## src/rtl/pc_sequencer.sv

```systemverilog
// Program-counter sequencer for the miniRISC fetch stage: holds the PC, offers PC+STEP,
// applies branch redirects with a one-cycle flush bubble, honours stall and halt, counts fetches.
module pc_sequencer #(
    parameter int              WIDTH     = 32,
    parameter logic [WIDTH-1:0] RESET_PC = '0,
    parameter int              STEP      = 4,
    parameter int              CNT_WIDTH = 16
) (
    input  logic                 CLK,
    input  logic                 RST_N,
    input  logic                 STALL,
    input  logic                 BR_TAKEN,
    input  logic [WIDTH-1:0]     BR_TARGET,
    input  logic                 HALT,
    output logic [WIDTH-1:0]     PC,
    output logic [WIDTH-1:0]     NPC,
    output logic                 FETCH_VALID,
    output logic                 HALTED,
    output logic [CNT_WIDTH-1:0] FETCH_CNT
);

    typedef enum logic [1:0] {
        S_BOOT   = 2'd0,
        S_RUN    = 2'd1,
        S_FLUSH  = 2'd2,
        S_HALTED = 2'd3
    } state_t;

    state_t state;

    assign NPC = PC + WIDTH'(STEP);

    // FETCH_VALID and HALTED are registered alongside the state so they always decode it exactly.
    always_ff @(posedge CLK or negedge RST_N) begin
        if (!RST_N) begin
            state       <= S_BOOT;
            PC          <= RESET_PC;
            FETCH_VALID <= 1'b0;
            HALTED      <= 1'b0;
            FETCH_CNT   <= '0;
        end else begin
            case (state)
                S_BOOT, S_FLUSH: begin
                    if (HALT) begin
                        state       <= S_HALTED;
                        FETCH_VALID <= 1'b0;
                        HALTED      <= 1'b1;
                    end else begin
                        state       <= S_RUN;
                        FETCH_VALID <= 1'b1;
                        HALTED      <= 1'b0;
                    end
                end
                S_RUN: begin
                    if (HALT) begin
                        state       <= S_HALTED;
                        FETCH_VALID <= 1'b0;
                        HALTED      <= 1'b1;
                    end else if (BR_TAKEN) begin
                        // The branch itself was a real fetch, so it is counted even under stall.
                        state       <= S_FLUSH;
                        PC          <= BR_TARGET;
                        FETCH_CNT   <= FETCH_CNT + CNT_WIDTH'(1);
                        FETCH_VALID <= 1'b0;
                    end else if (!STALL) begin
                        PC          <= NPC;
                        FETCH_CNT   <= FETCH_CNT + CNT_WIDTH'(1);
                    end
                end
                S_HALTED: begin
                    state       <= S_HALTED;
                    FETCH_VALID <= 1'b0;
                    HALTED      <= 1'b1;
                end
                default: begin
                    state       <= S_BOOT;
                    FETCH_VALID <= 1'b0;
                    HALTED      <= 1'b0;
                end
            endcase
        end
    end

endmodule
```

## config.mk

```make
export PLATFORM = ihp-sg13g2
export DESIGN_NAME = pc_sequencer
export DESIGN_NICKNAME = d
export VERILOG_FILES = /design/src/rtl/pc_sequencer.sv
export SDC_FILE = /design/constraint.sdc
export NUM_CORES = 1
export LEC_CHECK = 0
export BUFFER_PORTS_ARGS = -buffer_cell sg13g2_buf_2
export CAP_MARGIN = 20
export CELL_PAD_IN_SITES_DETAIL_PLACEMENT = 0
export CELL_PAD_IN_SITES_GLOBAL_PLACEMENT = 1
export CORE_UTILIZATION = 37
export DETAILED_ROUTE_END_ITERATION = 16
export HOLD_SLACK_MARGIN = 0.06
export PLACE_DENSITY = 0.9
export SLEW_MARGIN = 20
export SYNTH_ARGS = -nofsm -noshare
export SYNTH_HDL_FRONTEND = slang
export SYNTH_SLANG_ARGS = --single-unit
```

## constraint.sdc

```tcl
create_clock -name CLK -period 1.12 [get_ports CLK]
set_clock_uncertainty 0.05 [all_clocks]
set_input_delay 0.112 -clock CLK [delete_from_list [all_inputs] [get_ports CLK]]
set_output_delay 0.112 -clock CLK [all_outputs]
set_load 0.05 [all_outputs]
```

==> reports/metrics.csv <==
stage,metric,value,unit
outcome,status,"finished, violations left",
outcome,violated checks,setup timing,
place,Placer Congestion,0.546,
logic_synthesis,Synth area leaders,"dfrbpq_1 (39%), xnor2_1 (7.2%), nand3_1 (4.6%)",
logic_synthesis,Cells after Synth,430,
logic_synthesis,Synth Net Count,467,
critical_path,R2R Path Start,PC[7]$_DFFE_PN0P_,
run,maxcap violations,0,
finish,n_diodes,0,
cts,CTS max path bufs,2,
global_routing,Tot GR Track Use,8.99,%
floorplan,die width,167,um
logic_synthesis,Yosys top cell by area,dfrbpq_1,
sta,Final WS setup,-0.381,ns
logic_synthesis,post-synth top area share,39.3,%
place,HPWL Detailed,14.9,mm
detailed_routing,Iter 0 DRT Violations,235,
finish,Filler Cells Inserted,885,
detailed_routing,total number of vias,4192,
cts,Max H-tree Level,3,
power_and_ir_drop,Pwr Density,359,nW/um2
floorplan,die area,28000,um2
cts,root buffer cell,buf_4,
sta,pins over their fanout limit,0,
logic_synthesis,synthesized cell area,6480,um2
finish,fraction of layout cells with a size suffix above 1,40.5,%
critical_path,Crit path max-delay family,simple AND/OR/NAND/NOR gates,
floorplan,core area,17000,um2
detailed_routing,DR WL/cell,26.9,um
logic_synthesis,#FFs+latches synth,52,
floorplan,tap cells,0,
logic_synthesis,Synth cell types,33,
global_routing,first-pass GRT wire length,28.7,mm
critical_path,max incr delay on CP,0.22,ns
floorplan,I/O Pins,119,
global_routing,grt ovf,0,
power_and_ir_drop,worst vdd ir,6.99,mV
critical_path,Startpoint Class,register,
sta,period utilization,134,%
logic_synthesis,register area share after synthesis,39.3,%
floorplan,die height,167,um
sta,RSZ-0062 raised after global routing,yes,
sta,slew margin rel.,90.2,%
sta,Fin. Hold Viols,0,
logic_synthesis,most numerous cell in the Yosys netlist,dfrbpq_1,
global_routing,vias in the first global route,4197,
critical_path,CP bufs+invs,2,
cts,later-pin clock latency in the skew report,0.23,ns
detailed_routing,DR DRC count,0,
critical_path,kind of critical path,register to primary output,
critical_path,Setup crit start,PC[7]$_DFFE_PN0P_,
cts,CTS tree,done,
cts,clk slew on worst S/H paths,0.05,ns
finish,NumNets Final,751,
finish,Synth-to-Final Area Change,55.7,%
sta,clock period minus worst slack,1.50,ns
cts,CTS Buf Count,9,
place,Inst Count DP,647,
critical_path,CP cell instances,nand4_1 > buf_4 > nor4_2 > nand2_1 > xnor2_1 > buf_8,
floorplan,Initial Util,38.2,%
floorplan,FP Rows,34,
logic_synthesis,Most used DFF post-synth,dfrbpq_1,
logic_synthesis,commonest cells in the netlist,"dfrbpq_1 (52), nand3_1 (33), xnor2_1 (32)",
place,PortBufs,118,
global_routing,initial antenna violation count,0,
logic_synthesis,synthesized area per cell,15.1,um2
detailed_routing,"wirelength, routed",19.3,mm
global_routing,largest net degree at the start of global routing,9,
critical_path,slowest CP cell,nor4_2,
logic_synthesis,Syn. warnings,1,
finish,Non-Filler Instances,718,
min_path,HP Start,BR_TARGET[4],
critical_path,Crit path required time,0.96,ns
detailed_routing,post-route ant nets,0,
min_path,Hold Crit Class,input port to register,
critical_path,crit path DAT,1.34,ns
place,pre-CTS WS,-0.154,ns
detailed_routing,vias per cell,5.84,
power_and_ir_drop,LEAKAGE,518,nW
cts,clk sinks,52,
critical_path,CP endpoint kind,primary output,
sta,max-slew violation count,0,
sta,Finish-stage setup viols,51,
critical_path,Worst Path Max Fanout,6,
sta,Slew @ Worst Pin,0.247,ns
sta,fmax,666,MHz
detailed_routing,TritonRoute pass-1 iters,5,
[registers in the layout, summed over array words and instances, names as in the netlist]
signal	flops
state	2
HALTED	1
PC	32
FETCH_CNT	16
FETCH_VALID	1
[final timing paths]
kind                                              to  slack [ns]  cells after the start
max                                          NPC[19]       -0.38                      6
max reg2reg                       PC[19]$_DFFE_PN0P_       -0.22                      7
max in group asynchronous         PC[24]$_DFFE_PN0P_        0.21                      4
min in group asynchronous   FETCH_CNT[7]$_DFFE_PN0P_        0.43                      2
min                                PC[4]$_DFFE_PN0P_        0.08                      4
min reg2reg                FETCH_CNT[15]$_DFFE_PN0P_        0.23                      1
[cells by family (layout without fill, tap and decap cells)]
group	Yosys count	count (layout)	synth area share, %
AO/OA/AOI/OAI	59	59	9.30
XOR/XNOR	45	45	10.1
buffers and inverters	73	361	10.4
flip-flops	52	52	39.3
multiplexers	3	3	0.840
AND/OR/NAND/NOR	198	198	30.0
[worst reg2reg max path: cells and delay by family, from the launching register on]
kind / cells / stage delay, ns
flops: 1 / 0.20
buf+inv: 3 / 0.34
compound gates: 1 / 0.17
simple gates: 3 / 0.43
[per-layer routing]
layer   share of wire (%)  track usage (%)  wire length, um  vias to the layer above
Metal1                  -                -                -                     2118
Metal5              0.016                0                3                        -
Metal3                 43             14.1             8390                      167
Metal2                 52             22.9            10000                     1905
Metal4                4.9                0              944                        2
[cell usage in the layout, fill, tap and decap left out, types with 2 or more instances in the layout]
master and instances:
a221oi_1 5, and4_1 13, nor2b_1 5, dlygate4sd3_1 11, nand2_1 23, nor3_2 7
nor4_1 3, dfrbpq_1 18, buf_2 139, buf_4 30, and3_1 4, buf_1 107
nor2_2 6, buf_16 2, inv_1 25, nor4_2 13, a22oi_1 8, nand2_2 7
or2_1 8, xor2_1 13, buf_8 47, dfrbpq_2 34, nand4_1 27, nor3_1 4
and2_1 4, mux2_1 3, a21oi_1 8, o21ai_1 28, a21o_1 7, nand3_1 33
a21oi_2 3, nor2_1 22, or4_1 9, xnor2_1 32, nand2b_1 5
[cell type report]
| cell class | instances | area (um2) | share of cell area (%) |
|---|---|---|---|
| clock buffers | 11 | 145 | 1.44 |
| repair buffers | 325 | 3710 | 36.7 |
| inverters | 21 | 114 | 1.13 |
| clock inverters | 4 | 21.8 | 0.216 |
| multi-input cells | 305 | 3490 | 34.6 |
| flip-flops and latches | 52 | 2610 | 25.9 |
[metrics by stage]
stage                     TNS [ns]  hold slack (ns)  utilization [%]  cell area, um2  power (W)
after global routing        -14.99           0.0637             59.5           10100    0.00373
after global placement       -2.36            0.213             50.2            8520    0.00280
after floorplan              -8.34            0.118                -            6720    0.00265
final                       -10.76           0.0769             59.5           10100    0.00362
after CTS                    -9.59           0.0630             57.3            9730    0.00361
after detailed placement     -3.73            0.220             50.2            8520    0.00281
[what timing repair did]
| item | CTS | global route |
|---|---|---|
| setup buffers | 35 | 22 |
| cloned | 0 | 0 |
| setup endpoints to repair | 58 | 72 |
| hold buffers | 10 | 1 |
| hold endpoints to repair | 13 | 1 |
| pin swaps | 46 | 60 |
| resized for setup | 105 | 43 |
[power breakdown]
| group | switching [W] | internal [W] |
|---|---|---|
| Sequential | 0.0000111 | 0.00240 |
| Clock | 0.000415 | 0.000327 |
| Combinational | 0.000250 | 0.000209 |
(Power assumes the default switching activity.)
